[config.mk]
export PLATFORM = asap7
export DESIGN_NAME = vcfg_responder
export DESIGN_NICKNAME = d
export VERILOG_FILES = /design/src/rtl/vcfg_responder.sv
export SDC_FILE = /design/constraint.sdc
export NUM_CORES = 1
export LEC_CHECK = 0
export ABC_CLOCK_PERIOD_IN_PS = 540
export BUFFER_PORTS_ARGS = -buffer_cell BUFx2_ASAP7_75t_R
export CAP_MARGIN = 10
export CORE_MARGIN = 1
export CORE_UTILIZATION = 46
export CORNER = BC
export DETAILED_ROUTE_END_ITERATION = 10
export GPL_ROUTABILITY_DRIVEN = 0
export PLACE_DENSITY = 0.79
export SLEW_MARGIN = 20
export SYNTH_ARGS = -nofsm -noshare
export SYNTH_HDL_FRONTEND = slang
export SYNTH_SLANG_ARGS = --single-unit
[constraint.sdc]
# times in ps, capacitances in fF
create_clock -name clk_i -period 540 [get_ports clk_i]
set_input_delay 162 -clock clk_i [delete_from_list [all_inputs] [get_ports clk_i]]
set_output_delay 162 -clock clk_i [all_outputs]
set_load 0.5 [all_outputs]
[src/rtl/vcfg_responder.sv]
// vcfg_responder: responder for vector configuration ops (vsetvli/vsetivli/vsetvl).
// Decodes the request, computes the new vl/vtype against the global VLMAX and
// returns the new vl through an in-order response FIFO.
// Build option: VCFG_RESP_VILL_TRAP_EN -- when defined, an illegal vtype also
// raises resp_exception_o (result stays 0).
module vcfg_responder #(
    parameter int unsigned NrClusters = 4,
    parameter int unsigned VLEN       = 1024,
    parameter int unsigned ELEN       = 64,
    parameter int unsigned RespDepth  = 2,
    parameter int unsigned TransIdW   = 4,
    parameter int unsigned VlW        = $clog2(VLEN * NrClusters) + 1
) (
    input  logic                clk_i,
    input  logic                rst_ni,
    input  logic                req_valid_i,
    output logic                req_ready_o,
    input  logic [31:0]         req_insn_i,
    input  logic [63:0]         req_rs1_i,
    input  logic [63:0]         req_rs2_i,
    input  logic [TransIdW-1:0] req_trans_id_i,
    output logic                resp_valid_o,
    input  logic                resp_ready_i,
    output logic [63:0]         resp_result_o,
    output logic                resp_exception_o,
    output logic [TransIdW-1:0] resp_trans_id_o,
    output logic [VlW-1:0]      vl_o,
    output logic [8:0]          vtype_o
);

    localparam int unsigned PtrW      = (RespDepth > 1) ? $clog2(RespDepth) : 1;
    localparam int unsigned CntW      = $clog2(RespDepth + 1);
    localparam int unsigned EntW      = 64 + 1 + TransIdW;
    localparam logic [2:0]  MaxSew    = 3'($clog2(ELEN / 8));
    localparam logic [VlW-1:0] VlMaxBase = VlW'((VLEN / 8) * NrClusters);
`ifdef VCFG_RESP_VILL_TRAP_EN
    localparam logic TrapIllegal = 1'b1;
`else
    localparam logic TrapIllegal = 1'b0;
`endif

    logic [VlW-1:0]      vl_q;
    logic [8:0]          vtype_q;
    logic [CntW-1:0]     count_q, count_d;
    logic [PtrW-1:0]     wr_ptr_q, rd_ptr_q;
    logic [EntW-1:0]     mem_q [RespDepth];

    logic                is_opcfg_s, is_vsetvli_s, is_vsetivli_s, is_vsetvl_s;
    logic [7:0]          raw_vtype_s;
    logic                raw_vill_s;
    logic [2:0]          vsew_s, vlmul_s;
    logic signed [4:0]   lmul_sum_s;
    logic                illegal_s;
    logic [VlW-1:0]      vlmax_sew_s, vlmax_s, uimm_s;
    logic [VlW-1:0]      next_vl_s;
    logic [8:0]          next_vtype_s;
    logic [63:0]         ent_result_s;
    logic                ent_exc_s;
    logic                push_s, pop_s;
    logic [EntW-1:0]     head_s;

    assign req_ready_o  = (count_q < CntW'(RespDepth));
    assign resp_valid_o = (count_q != {CntW{1'b0}});
    assign push_s       = req_valid_i && req_ready_o;
    assign pop_s        = resp_valid_o && resp_ready_i;
    assign head_s       = mem_q[rd_ptr_q];
    assign vl_o         = vl_q;
    assign vtype_o      = vtype_q;

    // Decode the request and derive the new vl/vtype plus the response entry.
    always_comb begin
        is_opcfg_s    = (req_insn_i[6:0] == 7'b1010111) && (req_insn_i[14:12] == 3'b111);
        is_vsetvli_s  = is_opcfg_s && !req_insn_i[31];
        is_vsetivli_s = is_opcfg_s && (req_insn_i[31:30] == 2'b11);
        is_vsetvl_s   = is_opcfg_s && (req_insn_i[31:25] == 7'b1000000);
        if (is_vsetvl_s) begin
            raw_vtype_s = req_rs2_i[7:0];
            raw_vill_s  = req_rs2_i[63];
        end else begin
            raw_vtype_s = req_insn_i[27:20];
            raw_vill_s  = 1'b0;
        end
        vsew_s      = raw_vtype_s[5:3];
        vlmul_s     = raw_vtype_s[2:0];
        // Fractional LMUL must still hold one element of the widest legal SEW.
        lmul_sum_s  = $signed({2'b00, MaxSew}) + $signed({{2{vlmul_s[2]}}, vlmul_s});
        illegal_s   = raw_vill_s || (vsew_s > MaxSew) || (vlmul_s == 3'b100) ||
                      (lmul_sum_s < $signed({2'b00, vsew_s}));
        vlmax_sew_s = VlMaxBase >> vsew_s;
        vlmax_s     = vlmul_s[2] ? (vlmax_sew_s >> (3'd0 - vlmul_s)) : (vlmax_sew_s << vlmul_s[1:0]);
        uimm_s      = VlW'(req_insn_i[19:15]);

        next_vl_s    = vl_q;
        next_vtype_s = vtype_q;
        ent_result_s = 64'd0;
        ent_exc_s    = 1'b1;
        if (!(is_vsetvli_s || is_vsetivli_s || is_vsetvl_s)) begin
            next_vl_s    = vl_q;
            next_vtype_s = vtype_q;
        end else if (illegal_s) begin
            next_vl_s    = {VlW{1'b0}};
            next_vtype_s = 9'h100;
            ent_exc_s    = TrapIllegal;
        end else begin
            next_vtype_s = {1'b0, raw_vtype_s};
            if (is_vsetivli_s) begin
                next_vl_s = (uimm_s > vlmax_s) ? vlmax_s : uimm_s;
            end else if ((req_insn_i[19:15] == 5'd0) && (req_insn_i[11:7] == 5'd0)) begin
                next_vl_s = vl_q;
            end else if (req_insn_i[19:15] == 5'd0) begin
                next_vl_s = vlmax_s;
            end else if (req_rs1_i > 64'(vlmax_s)) begin
                next_vl_s = vlmax_s;
            end else begin
                next_vl_s = req_rs1_i[VlW-1:0];
            end
            ent_result_s = 64'(next_vl_s);
            ent_exc_s    = 1'b0;
        end
    end

    // FIFO occupancy: push and pop together leave the count unchanged.
    always_comb begin
        case ({push_s, pop_s})
            2'b10:   count_d = count_q + CntW'(1);
            2'b01:   count_d = count_q - CntW'(1);
            default: count_d = count_q;
        endcase
    end

    // Architectural state and FIFO pointers.
    always_ff @(posedge clk_i) begin
        if (!rst_ni) begin
            vl_q     <= {VlW{1'b0}};
            vtype_q  <= 9'h100;
            count_q  <= {CntW{1'b0}};
            wr_ptr_q <= {PtrW{1'b0}};
            rd_ptr_q <= {PtrW{1'b0}};
        end else begin
            count_q <= count_d;
            if (push_s) begin
                vl_q     <= next_vl_s;
                vtype_q  <= next_vtype_s;
                wr_ptr_q <= (wr_ptr_q == PtrW'(RespDepth - 1)) ? {PtrW{1'b0}} : wr_ptr_q + PtrW'(1);
            end
            if (pop_s) begin
                rd_ptr_q <= (rd_ptr_q == PtrW'(RespDepth - 1)) ? {PtrW{1'b0}} : rd_ptr_q + PtrW'(1);
            end
        end
    end

    // Response storage, cleared on reset so no stale entry survives.
    always_ff @(posedge clk_i) begin
        if (!rst_ni) begin
            for (int i = 0; i < int'(RespDepth); i++) begin
                mem_q[i] <= {EntW{1'b0}};
            end
        end else if (push_s) begin
            mem_q[wr_ptr_q] <= {ent_result_s, ent_exc_s, req_trans_id_i};
        end
    end

    // Present the FIFO head; drive zeros while nothing is pending.
    always_comb begin
        if (resp_valid_o) begin
            resp_result_o    = head_s[EntW-1 -: 64];
            resp_exception_o = head_s[TransIdW];
            resp_trans_id_o  = head_s[TransIdW-1:0];
        end else begin
            resp_result_o    = 64'd0;
            resp_exception_o = 1'b0;
            resp_trans_id_o  = {TransIdW{1'b0}};
        end
    end

endmodule

==> flow_summary.json, run 1 <==
{
  "ys_seq_area_share_pct": 21.37,
  "end_kind": "register",
  "rows": 49,
  "fp.dieW_um": 15.56,
  "hp-class": "register to register",
  "cts_tree": "built",
  "setup_tns_ps": 0,
  "crit_chain": "BUFx2 > OR5x1 > OR3x1 > BUFx6f > OR4x1 > NAND2x1 > BUFx3 > AOI211x1 > AO221x1 > AOI22x1 > AND5x1 > AO21x1 > OA21x2 > AND4x1 > OA31x2 > AO32x1",
  "internal_power_mw": 0.3373,
  "whs_ps": 36.90,
  "drc": 0,
  "path_buf_inv": 3,
  "finClkSkew_ps": 3.953,
  "p_per_area_nw_per_um2": 4736,
  "period_minus_slack_ps": 519.1,
  "cp-start-kind": "primary input",
  "cts_resized": 0,
  "drive_gt1_share_pct": 40.44,
  "routedWlPerCell_um": 2.082,
  "clockBufferDepth": 2,
  "critPathSlowestCell": "OR5x1",
  "cts_root_buf": "BUFx4",
  "core_um2": 178.6,
  "ioPinCount": 261,
  "synth_top_area_share_pct": 21.37,
  "yosys.cell_types.count": 42,
  "grt_max_degree": 37,
  "ys_top_cells_by_area": "DFFHQNx1 21%, BUFx2 7.6%, NAND2x1 6.0%",
  "final_hold_viol_count": 0,
  "cts_setup_buffers": 0,
  "top_usage_layer": "M2",
  "fmax_mhz": 1926,
  "globalRouteOverflowTotal": 0,
  "drt_wl_total_um": 2197,
  "worstPathRequired_ps": 578,
  "seq_power_share_pct": 37.5,
  "antenna_cells": 0,
  "setup_viol_count_final": 0,
  "p_leak_nw": 67.81,
  "ys_async_sr_fraction_pct": 0,
  "total_power_mw": 0.4880,
  "grt_usage_pct": 10.73,
  "fillers": 1041,
  "fin_nets": 1120,
  "ys_warn_count": 1,
  "avgViaCountPerCell": 7.434,
  "start_util_pct": 47.36,
  "path_class": "primary input to register",
  "m4_usage_pct": 3.071,
  "maxSlewHeadroom_pct": 30.87,
  "fin_crit_sh_pct": 96.13,
  "syn2layout_area_growth_pct": 21.80,
  "synth_top_area_cell": "DFFHQNx1",
  "cp.arrival_ps": 558,
  "switching_share_pct": 30.85,
  "first_global_vias": 7343,
  "m3_usage_pct": 21.61,
  "grtUsagem2_pct": 23.41,
  "antenna_left": 0,
  "yosys_register_bits": 62,
  "drt-initial-drc-count": 185,
  "syn_inst": 759,
  "holdBufCountCts": 0,
  "p_sw_mw": 0.1505,
  "pwr-share-comb_pct": 26.0,
  "avgSynthCellArea_um2": 0.1115,
  "clk_latency_ps": 48,
  "tightest_slew_ps": 221.2,
  "critPathMaxStageDelay_ps": 35,
  "cts_max_level": 3,
  "hpwl_um": 1807,
  "finalWorstSetupSlack_ps": 20.88,
  "rsz0062_at_grt": "false",
  "fp.dieH_um": 15.56,
  "slew_violations": 0,
  "clk_pin_slew_ps": 19,
  "numClockSinks": 62,
  "io_buffers": 153,
  "synth_ff_type": "DFFHQNx1",
  "grt_first_pass_wirelength_um": 3454,
  "synth_area_um2": 84.59,
  "drv_cap": 0,
  "status": "finished clean",
  "path_max_fanout": 14,
  "crit_family": "simple AND/OR/NAND/NOR gates",
  "clockPowerShare_pct": 36.5,
  "place_ws_ps": -27.70,
  "numCtsBuffers": 9,
  "vdd_drop_max_mv": 2.128,
  "first_pass_iters": 4,
  "dieArea_um2": 242.1,
  "vias": 7843
}
kinds of logic after synthesis:
family | share of synthesized area [%]
AOI/OAI and AO/OA | 29.01
DFF | 21.37
xor gates and xnor gates | 1.344
other | 0.05171
and+or+nand+nor | 34.69
buffers and inverters | 13.22
adders and majority gates | 0.3102
cell type report:
cell class	count	area (um^2)	share of cell area (%)
clock inverter	5	0.7436	0.7217
sequential	62	18.08	17.55
tap	98	2.858	2.773
inverter	95	4.155	4.033
timing repair buffer	224	17.83	17.31
tie	52	2.274	2.207
clock buffer	11	1.793	1.740
multi-input combinational	508	55.30	53.67
placed cells by master, fill, tap and decap left out, types with 3 or more instances in the layout:
| master | instances |
|---|---|
| NOR2x1 | 21 |
| TIELOx1 | 52 |
| AO22x1 | 7 |
| OR4x1 | 31 |
| OR5x1 | 27 |
| BUFx6f | 8 |
| OR3x1 | 42 |
| AO32x1 | 32 |
| OAI21x1 | 15 |
| NOR3x1 | 8 |
| XNOR2x2 | 5 |
| OA221x2 | 3 |
| AND5x1 | 8 |
| NAND2x1 | 58 |
| AND2x2 | 46 |
| AO21x1 | 40 |
| OA22x2 | 3 |
| AND3x1 | 30 |
| AO31x2 | 7 |
| OR2x2 | 12 |
| AO221x1 | 5 |
| OA31x2 | 11 |
| BUFx4 | 9 |
| BUFx2 | 153 |
| OAI22x1 | 7 |
| DFFHQNx1 | 62 |
| AND4x1 | 12 |
| INVx1 | 95 |
| AOI21x1 | 7 |
| OA211x2 | 24 |
| OA21x2 | 25 |
| NAND3x1 | 7 |
| BUFx3 | 63 |
metal layers:
layer / routed length, um / part of all wire [%] / up-vias
M5: 154 / 7.0 / 0
M2: 749 / 34 / 4021
M1: - / - / 3056
M4: 250 / 11 / 156
M7: 0 / 0 / -
M3: 1042 / 47 / 610
M6: 0 / 0 / 0
worst paths after layout:
| path | from | end | slack, ps | cells after the start |
|---|---|---|---|---|
| worst max-delay path | req_insn_i[29] | mem_q[1][14]$_SDFFCE_PN0P_ | 21 | 16 |
| worst min-delay path | mem_q[0][17]$_SDFFCE_PN0P_ | mem_q[0][17]$_SDFFCE_PN0P_ | 37 | 1 |
| worst max register to register | count_q[1]$_SDFFE_PN0P_ | mem_q[0][9]$_SDFFCE_PN0P_ | 312 | 7 |
| worst min register to register | mem_q[0][17]$_SDFFCE_PN0P_ | mem_q[0][17]$_SDFFCE_PN0P_ | 37 | 1 |
worst reg2reg max path: cells and delay by family (launching register included):
family	cells	stage delay (ps)
and+or+nand+nor	3	116
DFF	1	57
AOI/OAI and AO/OA	3	36
buffers and inverters	1	10
power groups by stage:
stage	clock network (mW)	logic (mW)	registers, mW
global placement	0	0.125	0.190
global route	0.183	0.133	0.183
floorplan	0	0.0913	0.185
finish	0.178	0.127	0.183
CTS	0.178	0.126	0.183
detailed placement	0	0.126	0.190
synthesized netlist by cell type (25+ instances only):
library cell  count
AO21x1           40
AO32x1           32
OR3x1            42
AND2x2           46
OR4x1            31
AND3x1           31
OR5x1            27
BUFx2            88
DFFHQNx1         62
NAND2x1          58
INVx1            95
OA21x2           25
stage by stage:
step | instance area (um^2) | utilization [%] | instances
2_1_floorplan | 86.96 | - | 810
3_3_place_gp | 100.5 | 56.27 | 1039
3_5_place_dp | 100.5 | 56.27 | 1039
4_1_cts | 103.0 | 57.69 | 1055
5_1_grt | 103.0 | 57.69 | 1055
6_report | 103.0 | 57.69 | 1055
sequential cells by signal, indices dropped and copies added, names as in the netlist, named ones only:
signal	flops
mem_q	36
vl_o	13
vtype_o	8
count_q	2
rd_ptr_q	1
wr_ptr_q	1
(Power assumes the default switching activity.)
==> inputs of run 2 (changes only) <==
- CORE_ASPECT_RATIO: not set -> 0.75
==> flow_summary.json, run 2 (same netlist as run 1, synthesis figures left out) <==
{
  "vdd_drop_max_mv": 2.163,
  "critPathSlowestCell": "OA33x2",
  "cp.arrival_ps": 555,
  "first_pass_iters": 4,
  "postLayoutCoreUtil_pct": 57.36,
  "vias": 7990,
  "fmax_mhz": 1913,
  "final_hold_viol_count": 0,
  "crit_chain": "BUFx2 > OR5x1 > OR3x1 > BUFx3 > OR5x1 > OA21x2 > OA22x2 > OA211x2 > OA211x2 > AO221x1 > AO21x1 > OA33x2 > BUFx6f > OR4x1 > AND3x2 > OAI22x1",
  "drv_cap": 0,
  "start_util_pct": 46.69,
  "grt_first_pass_wirelength_um": 3440,
  "holdBufCountCts": 0,
  "wl_m3_um": 934,
  "register_area_um2": 18.08,
  "syn2layout_area_growth_pct": 22.85,
  "place_area_um2": 101.4,
  "avgViaCountPerCell": 7.566,
  "final_cell_mix": "153 x BUFx2, 95 x INVx1, 74 x BUFx3",
  "p_leak_nw": 69.24,
  "fillers": 1040,
  "crit_family": "compound AO/OA/AOI/OAI gates",
  "clockBufferDepth": 2,
  "hpwl_um": 1842,
  "rsz0062_at_grt": "false",
  "wl_m2_um": 834,
  "io_buffers": 153,
  "antenna_cells": 0,
  "numCtsBuffers": 9,
  "largest_register_ffs": 36,
  "worstPathRequired_ps": 572,
  "path_class": "primary input to register",
  "cts_resized": 0,
  "antenna_left": 0,
  "numClockSinks": 62,
  "top_register": "mem_q",
  "end_kind": "register",
  "p_per_area_nw_per_um2": 4826,
  "fp.dieH_um": 13.74,
  "finClkSkew_ps": 3.104,
  "ioPinCount": 261,
  "final_common_cell": "BUFx2",
  "period_minus_slack_ps": 522.6,
  "cp-start-kind": "primary input",
  "dieArea_um2": 242.7,
  "grt_usage_pct": 10.81,
  "cts_tree": "built",
  "status": "finished clean",
  "core_um2": 181.2,
  "m4_length_um": 333,
  "regToRegSetupSlack_ps": 309,
  "total_power_mw": 0.5015,
  "rows": 43,
  "tightest_slew_ps": 224.2,
  "grt_max_degree": 37,
  "cts_max_level": 3,
  "stdcell_area_um2": 103.9,
  "cts_setup_buffers": 0,
  "multiInputGateArea_um2": 55.30,
  "drt-initial-drc-count": 212,
  "critPathMaxStageDelay_ps": 42,
  "globalRouteOverflowTotal": 0,
  "clk_pin_slew_ps": 15,
  "path_buf_inv": 3,
  "drc": 0,
  "drt_wl_total_um": 2233,
  "fin_crit_sh_pct": 96.79,
  "whs_ps": 37.21,
  "fin_nets": 1133,
  "path_max_fanout": 11,
  "hp-class": "register to register",
  "first_global_vias": 7116,
  "clk_latency_ps": 46,
  "cts_root_buf": "BUFx4",
  "setup_viol_count_final": 0,
  "slew_violations": 0,
  "maxSlewHeadroom_pct": 29.94,
  "fp.dieW_um": 17.66,
  "drive_gt1_share_pct": 41.24,
  "routedWlPerCell_um": 2.115
}
[run 2: changes by cell type in the layout (fill, tap and decap cells not counted)]
cell          delta
BUFx12           +2
BUFx3           +11
BUFx4f           +1
BUFx6f           +2
CKINVDCx6p67     -1
INVx3            +1
INVx5            -2
INVx6            -1
[run 2: final cells by class]
class                      count  share of cell area, %
sequential                    62                  17.40
clock buffer                  14                  2.287
tie                           52                  2.189
clock inverter                 2                 0.1403
inverter                      95                  3.998
multi-input combinational    508                  53.21
tap                           86                  2.413
timing repair buffer         237                  18.36
[run 2: path summary, 6_finish.rpt]
kind                                                    to                       from  cells after the start
worst max-delay path            mem_q[0][13]$_SDFFCE_PN0P_             req_insn_i[29]                     16
worst min-delay path             mem_q[0][4]$_SDFFCE_PN0P_  mem_q[0][4]$_SDFFCE_PN0P_                      1
worst max register to register   mem_q[0][9]$_SDFFCE_PN0P_    count_q[1]$_SDFFE_PN0P_                      7
worst min register to register   mem_q[0][4]$_SDFFCE_PN0P_  mem_q[0][4]$_SDFFCE_PN0P_                      1
[run 2: routing by layer]
layer	vias to the layer above	GRT usage [%]	part of all wire [%]
M2	4048	27.67	37
M1	3083	-	-
M5	0	3.483	5.8
M3	711	18.27	42
M7	-	0	0
M4	148	3.978	15
M6	0	0	0
[run 2: per-stage QoR]
| step | cells | worst slack (ps) | setup TNS (ps) |
|---|---|---|---|
| 6_report | 1056 | 17.35 | 0 |
| 5_1_grt | 1056 | 14.16 | 0 |
| 4_1_cts | 1056 | 22.88 | 0 |
| 3_5_place_dp | 1040 | -25.94 | -745.8 |
| 3_3_place_gp | 1040 | -24.09 | -675.8 |
| 2_1_floorplan | 810 | -14.02 | -298.5 |
[run 2: where the power goes]
part,switching (mW),internal (mW)
logic,0.0642,0.0659
registers,0.00608,0.177
clock network,0.0681,0.120
total,0.138,0.363
==> inputs of run 3 (changes only) <==
- CORE_MARGIN: 1 -> 2
==> flow_summary.json, run 3 (same netlist as run 1, synthesis figures left out) <==
{
  "tightest_slew_ps": 227.5,
  "min_to": "mem_q[0][17]$_SDFFCE_PN0P_",
  "numClockSinks": 62,
  "vdd_drop_max_mv": 2.902,
  "grtUsagem2_pct": 21.49,
  "reg2reg_from": "count_q[1]$_SDFFE_PN0P_",
  "period_minus_slack_ps": 523.8,
  "routedWlPerCell_um": 2.359,
  "m4_usage_pct": 4.203,
  "wl_m3_um": 1011,
  "clk_pin_slew_ps": 16,
  "place_area_um2": 101.1,
  "fp.dieH_um": 15.74,
  "setup_viol_count_final": 0,
  "fp.dieW_um": 19.66,
  "cts_root_buf": "BUFx4",
  "p_leak_nw": 68.81,
  "drive_gt1_share_pct": 41.18,
  "clockBufferDepth": 2,
  "r2r_cells": 7,
  "drc": 0,
  "cp.arrival_ps": 557,
  "stdcell_area_um2": 103.5,
  "drt_wl_total_um": 2484,
  "p_per_area_nw_per_um2": 4751,
  "globalRouteOverflowTotal": 0,
  "grt_usage_pct": 9.195,
  "cts_setup_buffers": 0,
  "hold_depth": 1,
  "setup_tns_ps": 0,
  "regToRegSetupSlack_ps": 313,
  "rows": 42,
  "hold_path.startpoint": "mem_q[0][17]$_SDFFCE_PN0P_",
  "fmax_mhz": 1909,
  "avgViaCountPerCell": 7.719,
  "hpwl_um": 2100,
  "holdBufCountCts": 0,
  "start_util_pct": 47.80,
  "clk_latency_ps": 47,
  "core_um2": 177.0,
  "largest_register_ffs": 36,
  "io_buffers": 153,
  "final_common_cell": "BUFx2",
  "end_kind": "register",
  "syn2layout_area_growth_pct": 22.39,
  "fin_nets": 1132,
  "path_max_fanout": 14,
  "cts_resized": 0,
  "maxSlewHeadroom_pct": 28.92,
  "ioPinCount": 261,
  "status": "finished clean",
  "vias": 8128,
  "final_cell_mix": "153 x BUFx2, 95 x INVx1, 75 x BUFx3",
  "antenna_left": 0,
  "hp-class": "register to register",
  "cts_max_level": 3,
  "rr_endpoint": "mem_q[0][9]$_SDFFCE_PN0P_",
  "cp-start-kind": "primary input",
  "rsz0062_at_grt": "false",
  "slew_violations": 0,
  "final_hold_viol_count": 0,
  "antenna_cells": 0,
  "m4_length_um": 395,
  "m3_usage_pct": 15.89,
  "path_class": "primary input to register",
  "finClkSkew_ps": 2.686,
  "wl_m2_um": 879,
  "grt_first_pass_wirelength_um": 3701,
  "cts_tree": "built",
  "worstPathRequired_ps": 573,
  "first_pass_iters": 4,
  "top_register": "mem_q",
  "drt-initial-drc-count": 272,
  "fin_crit_sh_pct": 96.99,
  "top_usage_layer": "M2",
  "fillers": 1013,
  "grt_max_degree": 37,
  "dieArea_um2": 309.5,
  "drv_cap": 0,
  "numCtsBuffers": 9,
  "first_global_vias": 7136
}
## run 3: changes by cell type in the layout (fill, tap and decap cells not counted)
| cell | change |
|---|---|
| BUFx12 | -1 |
| INVx5 | +1 |
| BUFx6f | -2 |
| INVx6 | +1 |
| BUFx3 | +1 |
| BUFx4f | -1 |
## run 3: worst max-delay path, cell delays in order
cell and delay (ps):
BUFx2 14, OR5x1 35, OR3x1 26, BUFx6f 18
OR4x1 38, AO21x1 28, BUFx3 19, AOI211x1 15
AO221x1 28, AOI22x1 14, AO21x1 20, AND2x2 15
OA33x2 40, BUFx3 21, OR4x1 25, AND3x2 19
OAI22x1 12
## run 3: how the worst max path moves through the flow
stage / slack (ps) / start / cells after the start / endpoint
5_1_grt: 8 / req_insn_i[26] / 17 / mem_q[0][13]$_SDFFCE_PN0P_
2_1_floorplan: -14 / req_insn_i[25] / 16 / mem_q[1][5]$_SDFFCE_PN0P_
3_3_place_gp: -24 / req_insn_i[26] / 15 / mem_q[0][14]$_SDFFCE_PN0P_
6_report: 16 / req_insn_i[26] / 17 / mem_q[0][13]$_SDFFCE_PN0P_
3_5_place_dp: -26 / req_insn_i[26] / 15 / mem_q[0][15]$_SDFFCE_PN0P_
4_1_cts: 22 / req_insn_i[26] / 16 / mem_q[0][13]$_SDFFCE_PN0P_
## run 3: final cells by class
type / instances / area [um^2] / area share, %
Multi-Input combinational cell: 508 / 55.30 / 53.41
Sequential cell: 62 / 18.08 / 17.46
Tap cell: 84 / 2.449 / 2.366
Inverter: 95 / 4.155 / 4.014
Clock buffer: 12 / 2.027 / 1.957
Clock inverter: 4 / 0.3645 / 0.3521
Tie cell: 52 / 2.274 / 2.197
Timing Repair Buffer: 236 / 18.88 / 18.24
## run 3: per-stage QoR
stage               power (mW)  utilization [%]  setup WS, ps  std cells  hold slack (ps)
floorplan               0.2767                -        -14.02        810            35.80
global placement        0.3165            57.15        -24.38       1037            36.77
detailed placement      0.3179            57.15        -26.49       1037            36.99
CTS                     0.4913            58.50         22.16       1053            37.17
global route            0.5031            58.50         8.028       1053            38.35
finish                  0.4919            58.50         16.25       1053            37.10
## run 3: routing by layer
layer  part of all wire, %  vias to the layer above
M7                       0                        -
M6                       0                        0
M5                     7.9                        0
M4                      16                      177
M3                      41                      763
M2                      35                     4107
M1                       -                     3081
## run 3: power by group
group	internal [mW]	leakage, nW	switching, mW
logic	0.0651	56.6	0.0647
registers	0.177	10.2	0.00609
clock network	0.106	2.10	0.0725
total	0.349	68.8	0.143
